--- config.mk ---
export PLATFORM = ihp-sg13g2
export DESIGN_NAME = uart_tx_cfg
export DESIGN_NICKNAME = d
export VERILOG_FILES = /design/src/rtl/uart_pkg.sv /design/src/rtl/uart_parity_calc.sv /design/src/rtl/uart_tx_cfg.sv
export SDC_FILE = /design/constraint.sdc
export NUM_CORES = 1
export LEC_CHECK = 0
export ABC_CLOCK_PERIOD_IN_PS = 3250
export BUFFER_PORTS_ARGS = -buffer_cell sg13g2_buf_2
export CORE_UTILIZATION = 33
export CTS_CLUSTER_DIAMETER = 40
export DETAILED_ROUTE_END_ITERATION = 10
export GPL_ROUTABILITY_DRIVEN = 0
export MAX_ROUTING_LAYER = Metal4
export SYNTH_ARGS = -nofsm -noshare
export SYNTH_HDL_FRONTEND = slang
export SYNTH_SLANG_ARGS = --single-unit
--- constraint.sdc ---
create_clock -name clk -period 3.25 [get_ports clk]
set_clock_uncertainty 0.2 [all_clocks]
set_input_delay 0.1625 -clock clk [delete_from_list [all_inputs] [get_ports clk]]
set_output_delay 0.1625 -clock clk [all_outputs]
set_load 0.05 [all_outputs]
--- src/rtl/uart_pkg.sv ---
// Shared types and constants for the configurable UART transmitter.
package uart_pkg;

    // Transmitter FSM states, one per kind of serial bit.
    typedef enum logic [2:0] {
        IDLE,
        START,
        DATA,
        PARITY,
        STOP
    } uart_state_e;

    // Per-frame framing options, latched together with the data word.
    typedef struct packed {
        logic par_en;
        logic par_typ;
        logic stop2;
    } frame_cfg_t;

    // Line levels.
    localparam logic LVL_IDLE  = 1'b1;
    localparam logic LVL_START = 1'b0;

endpackage

--- src/rtl/uart_parity_calc.sv ---
// Combinational parity generator: even (par_typ_i=0) or odd (par_typ_i=1).
module uart_parity_calc #(
    parameter int DATA_W = 8
) (
    input  logic [DATA_W-1:0] data_i,
    input  logic              par_typ_i,
    output logic              par_o
);

    // Odd parity is the XNOR reduction, i.e. even parity inverted.
    assign par_o = (^data_i) ^ par_typ_i;

endmodule

--- src/rtl/uart_tx_cfg.sv ---
// Configurable UART transmitter: start / DATA_W data bits LSB first /
// optional parity / one or two stop bits, CLKS_PER_BIT clocks per bit.
// Define UART_TX_BUF_EN to add a one-word holding buffer so the source can
// hand over the next word while a frame is still on the line.
import uart_pkg::*;

module uart_tx_cfg #(
    parameter int DATA_W       = 8,
    parameter int CLKS_PER_BIT = 1
) (
    input  logic              clk,
    input  logic              rst,
    input  logic [DATA_W-1:0] P_DATA,
    input  logic              data_valid,
    input  logic              PAR_EN,
    input  logic              PAR_TYP,
    input  logic              STOP2,
    output logic              ready,
    output logic              TX_OUT,
    output logic              busy
);

    localparam int CW = (CLKS_PER_BIT > 1) ? $clog2(CLKS_PER_BIT) : 1;
    localparam int BW = $clog2(DATA_W);
    localparam logic [CW-1:0] BAUD_LAST = CW'(CLKS_PER_BIT - 1);
    localparam logic [BW-1:0] BIT_LAST  = BW'(DATA_W - 1);

    uart_state_e       state_q;
    logic [CW-1:0]     baud_q;
    logic [BW-1:0]     bit_q;
    logic [DATA_W-1:0] data_q;
    frame_cfg_t        cfg_q;
    logic              par_q;
    logic              tx_q;

    frame_cfg_t        in_cfg;
    frame_cfg_t        ld_cfg;
    logic [DATA_W-1:0] ld_data;
    logic              ld_par;
    logic              accept;
    logic              start_frm;
    logic              bit_end;
    logic              last_stop;

    assign in_cfg    = '{par_en: PAR_EN, par_typ: PAR_TYP, stop2: STOP2};
    assign bit_end   = (baud_q == BAUD_LAST);
    // Final cycle of the final stop bit; bit_q counts stop bits in STOP.
    assign last_stop = (state_q == STOP) && bit_end &&
                       (!cfg_q.stop2 || (bit_q == BW'(1)));

`ifdef UART_TX_BUF_EN
    logic [DATA_W-1:0] buf_data_q;
    frame_cfg_t        buf_cfg_q;
    logic              buf_full_q;
    logic              buf_fill;

    assign ready   = !buf_full_q;
    assign accept  = data_valid && ready;
    // A full buffer always has priority over the input as the next frame.
    assign ld_data = buf_full_q ? buf_data_q : P_DATA;
    assign ld_cfg  = buf_full_q ? buf_cfg_q : in_cfg;
    assign start_frm = ((state_q == IDLE) && accept) ||
                       (last_stop && (buf_full_q || accept));
    // Words go straight to the frame registers when the line is free to take
    // them (idle, or stop end with empty buffer); otherwise they are parked.
    assign buf_fill = accept && (state_q != IDLE) && !(last_stop && !buf_full_q);
    assign busy     = (state_q != IDLE) || buf_full_q;

    // Holding register: fills on a parked accept, drains when a frame ends.
    always_ff @(posedge clk or negedge rst) begin
        if (!rst) begin
            buf_data_q <= '0;
            buf_cfg_q  <= '0;
            buf_full_q <= 1'b0;
        end else if (buf_fill) begin
            buf_data_q <= P_DATA;
            buf_cfg_q  <= in_cfg;
            buf_full_q <= 1'b1;
        end else if (last_stop && buf_full_q) begin
            buf_full_q <= 1'b0;
        end
    end
`else
    assign ready     = (state_q == IDLE) || last_stop;
    assign accept    = data_valid && ready;
    assign ld_data   = P_DATA;
    assign ld_cfg    = in_cfg;
    assign start_frm = accept;
    assign busy      = (state_q != IDLE);
`endif

    // Parity is computed once on the word being loaded and kept with the frame.
    uart_parity_calc #(.DATA_W(DATA_W)) u_par (
        .data_i    (ld_data),
        .par_typ_i (ld_cfg.par_typ),
        .par_o     (ld_par)
    );

    assign TX_OUT = tx_q;

    // Frame FSM with baud/bit counters; TX_OUT is registered with the state.
    always_ff @(posedge clk or negedge rst) begin
        if (!rst) begin
            state_q <= IDLE;
            baud_q  <= '0;
            bit_q   <= '0;
            data_q  <= '0;
            cfg_q   <= '0;
            par_q   <= 1'b0;
            tx_q    <= LVL_IDLE;
        end else if (start_frm) begin
            state_q <= START;
            tx_q    <= LVL_START;
            baud_q  <= '0;
            bit_q   <= '0;
            data_q  <= ld_data;
            cfg_q   <= ld_cfg;
            par_q   <= ld_par;
        end else if (state_q == IDLE) begin
            baud_q <= '0;
            tx_q   <= LVL_IDLE;
        end else if (!bit_end) begin
            baud_q <= baud_q + 1'b1;
        end else begin
            baud_q <= '0;
            case (state_q)
                START: begin
                    state_q <= DATA;
                    bit_q   <= '0;
                    tx_q    <= data_q[0];
                end
                DATA: begin
                    if (bit_q == BIT_LAST) begin
                        bit_q <= '0;
                        if (cfg_q.par_en) begin
                            state_q <= PARITY;
                            tx_q    <= par_q;
                        end else begin
                            state_q <= STOP;
                            tx_q    <= LVL_IDLE;
                        end
                    end else begin
                        bit_q  <= bit_q + 1'b1;
                        data_q <= data_q >> 1;
                        tx_q   <= data_q[1];
                    end
                end
                PARITY: begin
                    state_q <= STOP;
                    bit_q   <= '0;
                    tx_q    <= LVL_IDLE;
                end
                STOP: begin
                    if (cfg_q.stop2 && (bit_q == '0)) begin
                        bit_q <= BW'(1);
                    end else begin
                        state_q <= IDLE;
                        tx_q    <= LVL_IDLE;
                    end
                end
                default: begin
                    state_q <= IDLE;
                    tx_q    <= LVL_IDLE;
                end
            endcase
        end
    end

endmodule

--- ihp-sg13g2_excerpts/config.mk ---
# Some lines of ihp-sg13g2/config.mk
# A value set with ?= is a default, which the design's own settings replace.
export DONT_USE_CELLS += \
sg13g2_lgcp_1 \
sg13g2_sighold \
sg13g2_slgcp_1 \
sg13g2_dfrbp_2
export IO_PLACER_V ?= Metal2
export IO_PLACER_H ?= Metal3
export MIN_ROUTING_LAYER    ?= Metal2
export MAX_ROUTING_LAYER    ?= Metal5
--- ihp-sg13g2_excerpts/tech.lef ---
# Some lines of ihp-sg13g2/lef/sg13g2_tech.lef
LAYER Metal2
  TYPE ROUTING ;
  DIRECTION VERTICAL ;
  PITCH 0.48 ;
  WIDTH 0.20 ;
END Metal2
LAYER Metal3
  TYPE ROUTING ;
  DIRECTION HORIZONTAL ;
  PITCH 0.42 ;
  WIDTH 0.20 ;
END Metal3
LAYER Metal4
  TYPE ROUTING ;
  DIRECTION VERTICAL ;
  PITCH 0.48 ;
  WIDTH 0.20 ;
END Metal4
LAYER Metal5
  TYPE ROUTING ;
  DIRECTION HORIZONTAL ;
  PITCH 0.42 ;
  WIDTH 0.20 ;
END Metal5
# Some lines of ihp-sg13g2/lef/sg13g2_stdcell.lef
SITE CoreSite
  CLASS CORE ;
  SIZE 0.48 BY 3.78 ;
END CoreSite
--- ihp-sg13g2_excerpts/setRC.tcl ---
# Some lines of ihp-sg13g2/setRC.tcl
# Resistance in kohm and capacitance in pF, per um of wire. Final timing uses extracted values instead.
set_layer_rc -layer Metal2 -resistance 2.53519E-03 -capacitance 1.69121E-04
set_layer_rc -layer Metal3 -resistance 1.54329E-03 -capacitance 1.82832E-04
set_layer_rc -layer Metal4 -resistance 6.31424E-04 -capacitance 1.66454E-04
set_layer_rc -layer Metal5 -resistance 6.84051E-04 -capacitance 8.57431E-05
set_wire_rc -signal -resistance 2.07259E-03 -capacitance 1.73072E-04
set_wire_rc -clock -resistance 2.48603E-03 -capacitance 1.44812E-04
--- ihp-sg13g2_excerpts/cells.lib ---
/* Excerpt of the cell library that the flow read, with its values unchanged. It holds, for a
   selection of cell families, the type with the most total area after synthesis (run 1). Some cells
   of the worst setup path after synthesis (run 1) are included. Delay tables are given for some
   arcs of that path. Of an arc's conditions, only those that set its delay on the path are kept.
   Everything else is left out. */
/* ihp-sg13g2/lib/sg13g2_stdcell_typ_1p20V_25C.lib */
library (sg13g2_stdcell_typ_1p20V_25C) {
  delay_model : table_lookup;
  capacitive_load_unit (1,pf);
  leakage_power_unit : "1pW";
  time_unit : "1ns";
  voltage_unit : "1V";
  nom_temperature : 25;
  nom_voltage : 1.2;
  operating_conditions (sg13g2_stdcell_typ_1p20V_25C) {
    process : 1;
    temperature : 25;
    voltage : 1.2;
  }
  lu_table_template (TIMING_DELAY_7x7ds1) {
    variable_1 : input_net_transition;
    variable_2 : total_output_net_capacitance;
  }
  cell (sg13g2_dfrbpq_1) {
    area : 48.9888;
    cell_leakage_power : 510.516;
    pin (Q) {
      direction : "output";
      function : "IQ";
    }
    pin (CLK) {
      direction : "input";
      capacitance : 0.00276968;
    }
    pin (D) {
      direction : "input";
      capacitance : 0.00141962;
    }
    pin (RESET_B) {
      direction : "input";
      capacitance : 0.00508666;
    }
    ff (IQ,IQN) {
      clear : "RESET_B'";
      clocked_on : "CLK";
      next_state : "D";
    }
  }
  cell (sg13g2_mux2_1) {
    area : 18.144;
    pin (X) {
      direction : "output";
      function : "(!S*A0)+(S*A1)";
      timing () {
        related_pin : "S";
        timing_sense : negative_unate;
        timing_type : combinational;
        when : "(A0 * !A1)";
        cell_fall (TIMING_DELAY_7x7ds1) {
          index_1 ("0.0186, 0.0966, 0.174, 0.3294, 0.6408, 1.263, 2.5074");
          index_2 ("0.001, 0.0234, 0.039, 0.0648, 0.108, 0.18, 0.3");
          values ( \
            "0.138607, 0.204684, 0.240811, 0.299048, 0.395457, 0.555442, 0.821987", \
            "0.171992, 0.237997, 0.274246, 0.332492, 0.428918, 0.58914, 0.855724", \
            "0.193266, 0.259153, 0.295551, 0.353757, 0.450214, 0.610351, 0.876965", \
            "0.223782, 0.289763, 0.326061, 0.384371, 0.480781, 0.640974, 0.90745", \
            "0.268417, 0.334422, 0.370815, 0.429111, 0.525507, 0.685743, 0.952196", \
            "0.330238, 0.396961, 0.433315, 0.491585, 0.588106, 0.748273, 1.01484", \
            "0.412935, 0.481315, 0.517845, 0.576458, 0.672935, 0.833431, 1.0999" \
          );
        }
      }
    }
    pin (A0) {
      direction : "input";
      capacitance : 0.00278055;
    }
    pin (A1) {
      direction : "input";
      capacitance : 0.00288461;
    }
    pin (S) {
      direction : "input";
      capacitance : 0.00505031;
    }
  }
  cell (sg13g2_nor3_2) {
    area : 16.3296;
    pin (Y) {
      direction : "output";
      function : "!(A+B+C)";
      timing () {
        related_pin : "C";
        timing_sense : negative_unate;
        timing_type : combinational;
        cell_rise (TIMING_DELAY_7x7ds1) {
          index_1 ("0.0186, 0.0966, 0.174, 0.3294, 0.6408, 1.263, 2.5074");
          index_2 ("0.001, 0.0468, 0.078, 0.1296, 0.216, 0.36, 0.6");
          values ( \
            "0.0462979, 0.253526, 0.390759, 0.617562, 0.997037, 1.62928, 2.68308", \
            "0.0695274, 0.282839, 0.420789, 0.648393, 1.02916, 1.66096, 2.71514", \
            "0.0837911, 0.313448, 0.451341, 0.678827, 1.05892, 1.69223, 2.74592", \
            "0.103388, 0.372808, 0.514885, 0.74282, 1.1224, 1.75539, 2.80949", \
            "0.131708, 0.469908, 0.631673, 0.872589, 1.25616, 1.88833, 2.94145", \
            "0.171893, 0.606864, 0.806901, 1.08925, 1.50625, 2.1514, 3.20189", \
            "0.229713, 0.794729, 1.05377, 1.40776, 1.91268, 2.63493, 3.73142" \
          );
        }
      }
    }
    pin (A) {
      direction : "input";
      capacitance : 0.00575969;
    }
    pin (B) {
      direction : "input";
      capacitance : 0.0057518;
    }
    pin (C) {
      direction : "input";
      capacitance : 0.00557185;
    }
  }
  cell (sg13g2_o21ai_1) {
    area : 9.072;
    cell_leakage_power : 126.64;
    pin (Y) {
      direction : "output";
      function : "!((A1+A2)*B1)";
    }
    pin (A1) {
      direction : "input";
      capacitance : 0.00337155;
    }
    pin (A2) {
      direction : "input";
      capacitance : 0.0033406;
    }
    pin (B1) {
      direction : "input";
      capacitance : 0.00320963;
    }
  }
  cell (sg13g2_xnor2_1) {
    area : 14.5152;
    cell_leakage_power : 194.767;
    pin (Y) {
      direction : "output";
      function : "!(A^B)";
    }
    pin (A) {
      direction : "input";
      capacitance : 0.00562179;
    }
    pin (B) {
      direction : "input";
      capacitance : 0.00508831;
    }
  }
}
# Cells and area after synthesis (run 1), for the excerpt's cell types

Instances and area:

| cell type                     | number | area of all instances (µm²) |
|---|---|---|
| dfrbpq_1                      | 18     | 881.8 |
| o21ai_1                       | 12     | 108.9 |
| xnor2_1                       | 7      | 101.6 |
| mux2_1                        | 3      | 54.4 |
| nor3_2                        | 2      | 32.7 |
| types not in the excerpt (21) | 73     | 716.6 |
| total                         | 115    | 1,896.0 |

# Worst setup path after synthesis (run 1), arc by arc

OpenSTA, ideal clock, no wires.

Path kind: register -> register
Launch clock arrival: 0.0000 ns

Arcs:

| cell type | arc      | edge in and out | slew at the input (ns) | fanout | output load (pF) | cell delay (ns) |
|---|---|---|---|---|---|---|
| dfrbpq_1  | CLK to Q | rise to fall    | 0.0000                 | 7      | 0.0208           | 0.1938 |
| nand2b_1  | A_N to Y | fall to fall    | 0.0712                 | 4      | 0.0140           | 0.1405 |
| nor3_2    | C to Y   | fall to rise    | 0.0978                 | 5      | 0.0227           | 0.1710 |
| mux2_1    | S to X   | rise to fall    | 0.1826                 | 1      | 0.0028           | 0.2004 |
| mux2_1    | A1 to X  | fall to fall    | 0.0349                 | 1      | 0.0014           | 0.1051 |

Arrival: 0.8107 ns
Data required time: 2.9282 ns
Setup slack: 2.1175 ns

==> results of run 1 <==
layout make-up:
class                   count  area share (%)
multi-input cells          85           39.34
repair buffers             33           15.99
clock buffers               5           3.231
inverters                   7           1.696
clock inverters             2          0.4847
flip-flops and latches     18           39.26
critical path: cells and delay by family (launching register included):
kind / cells / cell delay [ns]
and+or+nand+nor: 3 / 0.40
buffers and inverters: 3 / 0.55
AOI/OAI and AO/OA: 1 / 0.05
DFF: 1 / 0.18
cells by family (layout without fill, tap and decap cells):
family	after synthesis	in the layout	share of synthesized area, %
DFF	18	18	46.51
buffers and inverters	12	47	6.890
muxes	4	4	3.924
xor gates and xnor gates	9	9	6.890
AOI/OAI and AO/OA	25	25	13.01
and+or+nand+nor	47	47	22.78
stage by stage:
step	instances	hold WS (ns)	utilization, %	total power [mW]
after floorplan	115	0.05117	-	0.7742
after global placement	133	0.08175	36.94	0.8189
after detailed placement	133	0.08610	36.94	0.8279
after CTS	150	0.01550	41.50	0.9501
after global routing	150	0.02881	41.50	1.012
final	150	0.01761	41.50	0.9404
path summary, 6_finish.rpt:
kind,end,slack [ns]
setup / recovery,data_q[3],1.75
hold / removal,data_q[1],0.02
setup reg to reg,data_q[3],1.75
hold reg to reg,TX_OUT,0.09
max in group asynchronous,data_q[1],2.22
min in group asynchronous,data_q[3],0.34
cells in the final DEF (no fill, tap or decap), types with 7 or more instances in the layout:
cell and instances:
nand2_1 9, a21oi_1 8, dfrbpq_1 18, inv_1 9, buf_1 7, xnor2_1 7
buf_2 16, nor2b_1 8, dlygate4sd3_1 10, o21ai_1 12
flip-flops by register name, indices dropped and copies added (netlist names):
| register | count |
|---|---|
| TX_OUT | 1 |
| state_q | 3 |
| cfg_q | 2 |
| par_q | 1 |
| bit_q | 3 |
| data_q | 8 |
metal layers:
| metal | global-route usage, % | vias to the layer above | part of all wire, % |
|---|---|---|---|
| Metal5 | - | - | 0 |
| Metal4 | 0 | 0 | 1.5 |
| Metal3 | 6.279 | 16 | 44 |
| Metal2 | 11.03 | 365 | 55 |
| Metal1 | - | 470 | - |
cells in the mapped netlist (3+ instances only):
cell type	count	area [sq um]
nand2b_1	4	36.29
nand2_1	9	65.32
xnor2_1	7	101.6
mux2_1	3	54.43
buf_8	3	70.76
or2_1	5	45.36
nor2_1	5	36.29
a21oi_1	8	72.58
nand2_2	3	32.66
nor2b_1	8	72.58
o21ai_1	12	108.9
inv_1	7	38.10
dfrbpq_1	18	881.8
nand3_1	5	45.36
power by group through the flow:
stage          sequential, mW  combinational [mW]  clock (mW)
2_1_floorplan           0.475               0.299           0
3_3_place_gp            0.487               0.332           0
3_5_place_dp            0.488               0.340           0
4_1_cts                 0.485               0.350       0.115
5_1_grt                 0.491               0.393       0.128
6_report                0.484               0.346       0.110
==> metrics.cfg, run 1 <==
[routing]
wl_metal4_microns = 49
totalWireLength_microns = 3251
antenna_left = 0
firstDrtPassIters = 4
drtIter0Drc = 87
wire_per_inst_microns = 21.67
drt-vias-per-instance = 5.673
vias = 851
wl_metal2_microns = 1775
wl_metal3_microns = 1426
drc_errors = 0

[critical_path]
worstReg2RegStart = state_q[0]
cp_common_cell = buf_1
cp_slowest_cell = buf_1
max_stage_delay_ns = 0.21
ff2ff_path_depth = 7
cp_max_fo = 8
worst-setup-path-type = flop to flop
crit_arrival_ns = 1.36
cp-startpoint = state_q[0]
required_ns = 3.11
crit_chain = buf_1 > or2_1 > nor3_2 > buf_1 > buf_1 > nand2_1 > o21ai_1
cp-end-kind = flop
start_kind = flop

[final_layout]
drive_gt1_share_pct = 18.67
nNetsFinal = 164
multi_input_area_sq_um = 883.6
fill_cells = 347
fin_area_sq_um = 2246
regArea_sq_um = 881.8
areaGrowthSynthToFinish_pct = 18.47
diodes = 0

[timing]
slew_violations = 0
final.setup.worst_slack_ns = 1.745
drv_fanout = 0
period_minus_slack_ns = 1.505
tightest_slew_ns = 0.3217
fmax_mhz = 664.5
finalCritPeriodShare_pct = 46.30
fin_tns_setup_ns = 0
setup_viol = 0
hold_viol = 0
relSlewSlack_pct = 87.17
rsz0062_at_grt = false

[placed_design]
hpwl_microns = 2519
io_buffers = 16
place_area_sq_um = 1999
pre_cts_slack_ns = 1.748

[clock_tree]
hold_buffers = 10
cts_setup_buffers = 0
numCtsBuffers = 5
clk_pin_slew_ns = 0.04
htreeDepth = 2
cts.sinks = 18
cts_tree = built
clockRootBuffer = buf_4
clock_latency_ns = 0.19
cts_buffer_depth = 2
cts.repair.resized = 0

[power_and_ir_drop]
swShare_pct = 30.90
power_switching_mw = 0.2906
power_frac_comb_pct = 36.8
p_int_mw = 0.6496
clkPwrFrac_pct = 11.7
peakVddDrop_mv = 2.140
seq_power_share_pct = 51.5
powerDensity_nw_per_um2 = 418.6
p_leak_nw = 206.9

[global_route]
grt_remaining_overflow = 0
antenna_found_initial = 0
grt_pass1_wl_microns = 5601
grt_pass1_vias = 915
grt_use_total_pct = 5.822
grt_max_degree = 9

[floorplan]
nWellTaps = 0
initial_core_util_pct = 35.03
row_count = 19
io_pins = 17
die_x_microns = 110.8
core_area_sq_um = 5412
die_area_sq_um = 12280
dieHeight_microns = 110.8

[min_path]
hold_class = input pin to flop
hp-start = P_DATA[1]
min_path_cells = 3

[logic_synthesis]
yosys_warnings = 1
syn_area_sq_um = 1896
synthFlopType = dfrbpq_1
synth_seq_area_share_pct = 46.51
yosys_register_bits = 18
syn_nets = 129
synthCells = 115
avgSynthCellArea_sq_um = 16.49
synth_cell_type_count = 26

[status]
status = finished, final reports clean

[job]
maxCapViolations = 0

No activity file was read; power rests on OpenSTA's default activity.
==> run 2: changes to the inputs <==
ABC_AREA = 1   (was unset)
ABC_CLOCK_PERIOD_IN_PS = 1300   (was 3250)
clock period = 1.3 ns   (was 3.25 ns; I/O delays follow)
==> run 2 against run 1 <==
  * Sequential share of layout area decreased by 1.4 points
  * Global-route usage barely moved
  * Sequential power increased to 2.5 times the previous value
  * First-iteration DRC count is 3.4% lower
  * Critical path type unchanged
  * Highest routed layer unchanged
==> metrics.cfg, run 2 <==
[power_and_ir_drop]
clkPwrFrac_pct = 11.3  ; -0.4 points
seq_power_share_pct = 50.0  ; -1.5 points
power_switching_mw = 0.8025  ; +180%
power_frac_comb_pct = 38.7  ; +1.9 points
powerDensity_nw_per_um2 = 1048  ; +150%
p_leak_nw = 199.6  ; -3.5%
peakVddDrop_mv = 6.054  ; +180%
swShare_pct = 32.86  ; +2.0 points
p_int_mw = 1.640  ; +150%

[critical_path]
crit_arrival_ns = 1.06  ; -0.30 ns
worstReg2RegStart = bit_q[0]
required_ns = 1.16  ; -1.95 ns
start_kind = flop
cp_slowest_cell = dfrbpq_1
max_stage_delay_ns = 0.20  ; about the same
worst-setup-path-type = flop to flop
cp_max_fo = 4  ; -4
crit_chain = inv_1 > nand2_1 > nor2_1 > nand3_1 > nand2_1 > nand4_1 > o21ai_1
cp-end-kind = flop
cp-startpoint = bit_q[0]
cp_common_cell = nand2_1

[timing]
finalCritPeriodShare_pct = 92.94  ; +47 points
tightest_slew_ns = 0.2284  ; -0.09334 ns
period_minus_slack_ns = 1.208  ; -0.2966 ns
fmax_mhz = 827.7  ; +25%
relSlewSlack_pct = 90.89  ; +3.7 points
setup_viol = 0  ; unchanged
slew_violations = 0  ; unchanged
drv_fanout = 0  ; unchanged
hold_viol = 0  ; unchanged

[logic_synthesis]
synthTopCellsByCount = o21ai_1, dfrbpq_1, nand2_1
syn_nets = 135  ; +4.7%
yosys_register_bits = 18  ; unchanged
synth_seq_area_share_pct = 48.41  ; +1.9 points
yosys.area.top_type = dfrbpq_1
ys_top_cells_by_area = dfrbpq_1, o21ai_1, nand2_1
yosysTopAreaCellShare_pct = 48.41  ; +1.9 points
syn_area_sq_um = 1822  ; -3.9%
synth_cell_type_count = 22  ; -15%
synthFlopType = dfrbpq_1
synthCells = 121  ; +5.2%
synth.most_common_cell = o21ai_1
avgSynthCellArea_sq_um = 15.06  ; -8.7%
yosys_warnings = 1  ; unchanged

[placed_design]
io_buffers = 16  ; unchanged
hpwl_microns = 2475  ; -1.7%
place_area_sq_um = 2021  ; +1.1%

[job]
maxCapViolations = 0  ; unchanged

[clock_tree]
cts.sinks = 18  ; unchanged
cts_tree = built
clk_pin_slew_ns = 0.04  ; about the same
clockRootBuffer = buf_4
htreeDepth = 2  ; unchanged
cts_buffer_depth = 2  ; unchanged
numCtsBuffers = 5  ; unchanged
clock_latency_ns = 0.19  ; about the same

[routing]
wl_metal2_microns = 1918  ; +8.1%
drc_errors = 0  ; unchanged
drt-vias-per-instance = 5.473  ; -3.5%
vias = 914  ; +7.4%
totalWireLength_microns = 3373  ; +3.8%
firstDrtPassIters = 4  ; unchanged
drtIter0Drc = 84  ; -3.4%
wire_per_inst_microns = 20.20  ; -6.8%
wl_metal4_microns = 47  ; -4.1%
wl_metal3_microns = 1407  ; -1.3%
antenna_left = 0  ; unchanged

[final_layout]
largest-register = data_q
final_common_cell = o21ai_1
fin_area_sq_um = 2332  ; +3.8%
final_cell_mix = o21ai_1, dfrbpq_1, buf_2, nand2_1, inv_1
areaGrowthSynthToFinish_pct = 27.99
nNetsFinal = 181  ; +10%
diodes = 0  ; unchanged
utilization_pct = 43.92  ; +2.4 points
drive_gt1_share_pct = 22.16  ; +3.5 points
largest_reg_flops = 8  ; unchanged
reg.largest.list = data_q (8), bit_q (3), state_q (3)

[global_route]
grt_pass1_vias = 950  ; +3.8%
grt_pass1_wl_microns = 5558  ; -0.77%
grt_use_total_pct = 5.816  ; -0.0062 points
grt_remaining_overflow = 0  ; unchanged
antenna_found_initial = 0  ; unchanged
grt_max_degree = 9  ; unchanged

[min_path]
hp-start = PAR_TYP
hold_class = input pin to flop

[floorplan]
row_count = 19  ; unchanged
initial_core_util_pct = 34.31  ; -0.72 points
dieHeight_microns = 109.3  ; -1.4%
nWellTaps = 0  ; unchanged
die_area_sq_um = 11950  ; -2.7%
die_x_microns = 109.3  ; -1.4%
core_area_sq_um = 5309  ; -1.9%
io_pins = 17  ; unchanged

[status]
status = finished, final reports clean

run 2: timing repair:
| action | CTS | global route |
|---|---|---|
| setup buffers | 0 | 4 |
| gates resized for setup | 0 | 1 |
| hold buffers | 12 | 0 |
| endpoints found under the setup margin | 0 | 4 |
| endpoints found under the hold margin | 13 | 0 |
run 2: worst max-delay path: cells and delay by family, from the launching register on:
family	cells	cell delay (ns)
AOI/OAI and AO/OA	1	0.07
buffers and inverters	1	0.05
DFF	1	0.20
and+or+nand+nor	5	0.57
run 2: path summary, 6_finish.rpt:
| kind | endpoint | slack (ns) | cells after the start |
|---|---|---|---|
| worst max-delay path | bit_q[0] | 0.09 | 7 |
| worst min-delay path | par_q | 0.08 | 6 |
| worst max register to register | bit_q[0] | 0.09 | 7 |
| worst min register to register | par_q | 0.09 | 2 |
| max in group asynchronous | data_q[1] | 0.36 | 3 |
| min in group asynchronous | par_q | 0.25 | 2 |
run 2: logic make-up after synthesis:
kind of cell	count (synthesis)	share of synthesized area, %
buffers and inverters	20	7.172
DFF	18	48.41
xor gates and xnor gates	7	5.578
muxes	2	1.992
and+or+nand+nor	43	20.52
AOI/OAI and AO/OA	31	16.33
run 2: power by group through the flow:
stage          logic (mW)  clock network (mW)  registers, mW
2_1_floorplan       0.678                   0           1.21
3_3_place_gp        0.870                   0           1.23
3_5_place_dp        0.892                   0           1.23
4_1_cts             0.922               0.284           1.22
5_1_grt              1.05               0.310           1.24
6_report            0.945               0.276           1.22
run 2: through the flow:
stage               cells  hold WS [ns]  total power, mW  setup WS [ns]  setup TNS (ns)
floorplan             121      -0.03799            1.887       -0.01159        -0.06183
global placement      144       0.05744            2.099         0.1385               0
detailed placement    144       0.05994            2.125        0.07233               0
CTS                   163       0.07603            2.429        0.05697               0
global route          167        0.1037            2.605       -0.01929        -0.01929
finish                167       0.07780            2.443        0.09181               0
run 2: per-layer routing:
layer	global-route usage, %	part of all wire [%]	vias up
Metal5	-	0	-
Metal4	0	1.4	0
Metal3	6.358	42	14
Metal2	10.90	57	397
Metal1	-	-	503
run 2: cell type report:
class                   instances  area (sq um)
fillers                       329          2977
flip-flops and latches         18         883.6
multi-input cells              83         809.2
repair buffers                 40         437.3
inverters                      19         117.9
clock buffers                   5         72.58
clock inverters                 2         10.89
==> run 3: changes to the inputs <==
CORE_AREA = 18 18 81 84   (was unset)
CORE_UTILIZATION = unset   (was 33)
DIE_AREA = 0 0 99 102   (was unset)
PLACE_DENSITY = 0.71   (was unset)
==> run 3 against run 2 <==
  * Hold slack improved by 0.0070 ns
  * Die area decreased by 15%
  * Clock power decreased by 22%
  * First-iteration DRC count decreased by 21%
  * Global-route usage increased by 1.3 points
  * Total power decreased by 2.3%
  * Via count increased by 0.22%
  * Cell count unchanged
==> metrics.cfg, run 3 (synthesis results as in run 2) <==
[status]
status = finished, final reports clean

[final_layout]
fin_cells = 167  ; unchanged
areaGrowthSynthToFinish_pct = 26.59
final_common_cell = o21ai_1
diodes = 0  ; unchanged
final_cell_mix = o21ai_1, buf_2, dfrbpq_1, nand2_1, inv_1
reg.largest.list = data_q (8), bit_q (3), state_q (3)
utilization_pct = 57.51  ; +14 points
largest-register = data_q
drive_gt1_share_pct = 23.35  ; +1.2 points
largest_reg_flops = 8  ; unchanged
fin_area_sq_um = 2306  ; -1.1%
nNetsFinal = 180  ; -0.55%

[timing]
drv_fanout = 0  ; unchanged
fmax_mhz = 829.2  ; +0.18%
slew_violations = 0  ; unchanged
hold_slack_ns = 0.08481  ; +0.007014 ns
hold_viol = 0  ; unchanged
rsz0062_at_grt = false
tightest_slew_ns = 0.2072  ; -0.02113 ns
relSlewSlack_pct = 91.74  ; +0.84 points
finalCritPeriodShare_pct = 92.77  ; -0.16 points
fin_tns_setup_ns = 0  ; unchanged
setup_viol = 0  ; unchanged
period_minus_slack_ns = 1.206  ; -0.002144 ns
final.setup.worst_slack_ns = 0.09395  ; +0.002144 ns

[routing]
drc_errors = 0  ; unchanged
wl_metal2_microns = 1962  ; +2.3%
wl_metal3_microns = 1395  ; -0.85%
antenna_left = 0  ; unchanged
drtIter0Drc = 66  ; -21%
vias = 916  ; +0.22%
firstDrtPassIters = 4  ; unchanged
wl_metal4_microns = 94  ; +100%
totalWireLength_microns = 3451  ; +2.3%
wire_per_inst_microns = 20.66  ; +2.3%
drt-vias-per-instance = 5.485  ; +0.22%

[floorplan]
initial_core_util_pct = 45.43  ; +11 points
nWellTaps = 0  ; unchanged
io_pins = 17  ; unchanged
dieHeight_microns = 102  ; -6.7%
core_area_sq_um = 4010  ; -24%
row_count = 17  ; -2
die_area_sq_um = 10100  ; -15%
die_x_microns = 99  ; -9.4%

[critical_path]
worstReg2RegStart = state_q[1]
cp-startpoint = state_q[1]
cp-end-kind = flop
max_stage_delay_ns = 0.22  ; +0.02 ns
start_kind = flop
cp_common_cell = o21ai_1
cp_max_fo = 8  ; +4
crit_chain = nor2_2 > inv_2 > a21oi_2 > nand2_2 > buf_2 > o21ai_1 > o21ai_1 > o21ai_1
cp_slowest_cell = dfrbpq_1
crit_arrival_ns = 1.07  ; about the same
required_ns = 1.17  ; about the same
worst-setup-path-type = flop to flop

[power_and_ir_drop]
powerDensity_nw_per_um2 = 1034  ; -1.3%
peakVddDrop_mv = 8.199  ; +35%
power_mw = 2.385  ; -2.3%
p_leak_nw = 120.8  ; -39%

[min_path]
hold_class = input pin to flop
hp-start = PAR_TYP

[global_route]
grt_max_degree = 9  ; unchanged
antenna_found_initial = 0  ; unchanged
grt_pass1_vias = 953  ; +0.32%
grt_remaining_overflow = 0  ; unchanged
grt_pass1_wl_microns = 5601  ; +0.77%
grt_use_total_pct = 7.142  ; +1.3 points

[clock_tree]
numCtsBuffers = 5  ; unchanged
clock_latency_ns = 0.19  ; about the same
cts_tree = built
clockRootBuffer = buf_2
cts.sinks = 18  ; unchanged
cts_buffer_depth = 2  ; unchanged
clk_pin_slew_ns = 0.06  ; +0.02 ns
htreeDepth = 2  ; unchanged

[placed_design]
hpwl_microns = 2540  ; +2.6%
io_buffers = 16  ; unchanged
pre_cts_slack_ns = 0.05305  ; -0.01927 ns
dp_cells = 142  ; -1.4%
place_area_sq_um = 1999  ; -1.1%

[job]
maxCapViolations = 0  ; unchanged

## run 3: metal layers
metal / vias to the layer above / GRT usage [%] / part of all wire, %
Metal3: 21 / 7.841 / 40
Metal5: - / - / 0
Metal4: 0 / 0.1881 / 2.7
Metal2: 392 / 13.21 / 57
Metal1: 503 / - / -
## run 3: final cells by class
type / instances / area [sq um]
inverter: 19 / 119.8
clock buffer: 6 / 52.62
fill: 226 / 1704
clock inverter: 2 / 10.89
sequential: 18 / 885.4
timing repair buffer: 39 / 422.8
multi-input combinational: 83 / 814.7
## run 3: worst max-delay path, delay by kind of cell (launching register included)
kind	cells	cell delay [ns]
AO/OA/AOI/OAI	4	0.25
buffers and inverters	2	0.20
flip-flops	1	0.22
AND/OR/NAND/NOR	2	0.22
## run 3: final timing paths
check                                  end  slack [ns]  depth (start not counted)
worst min register to register       par_q        0.10                          2
worst max register to register   data_q[3]        0.09                          8
min in group asynchronous         cfg_q[2]        0.25                          2
worst max-delay path             data_q[3]        0.09                          8
max in group asynchronous       state_q[0]        0.37                          3
worst min-delay path                 par_q        0.08                          6
## run 3: timing repair
item	4_1_cts	5_1_grt
endpoints found under the hold margin	16	0
resized for setup	0	4
setup buffers	0	5
endpoints found under the setup margin	0	13
hold buffers	12	0
## run 3: where the power goes
group	switching [mW]	internal, mW
logic	0.590	0.359
registers	0.0928	1.13
clock network	0.125	0.0896
total	0.807	1.58
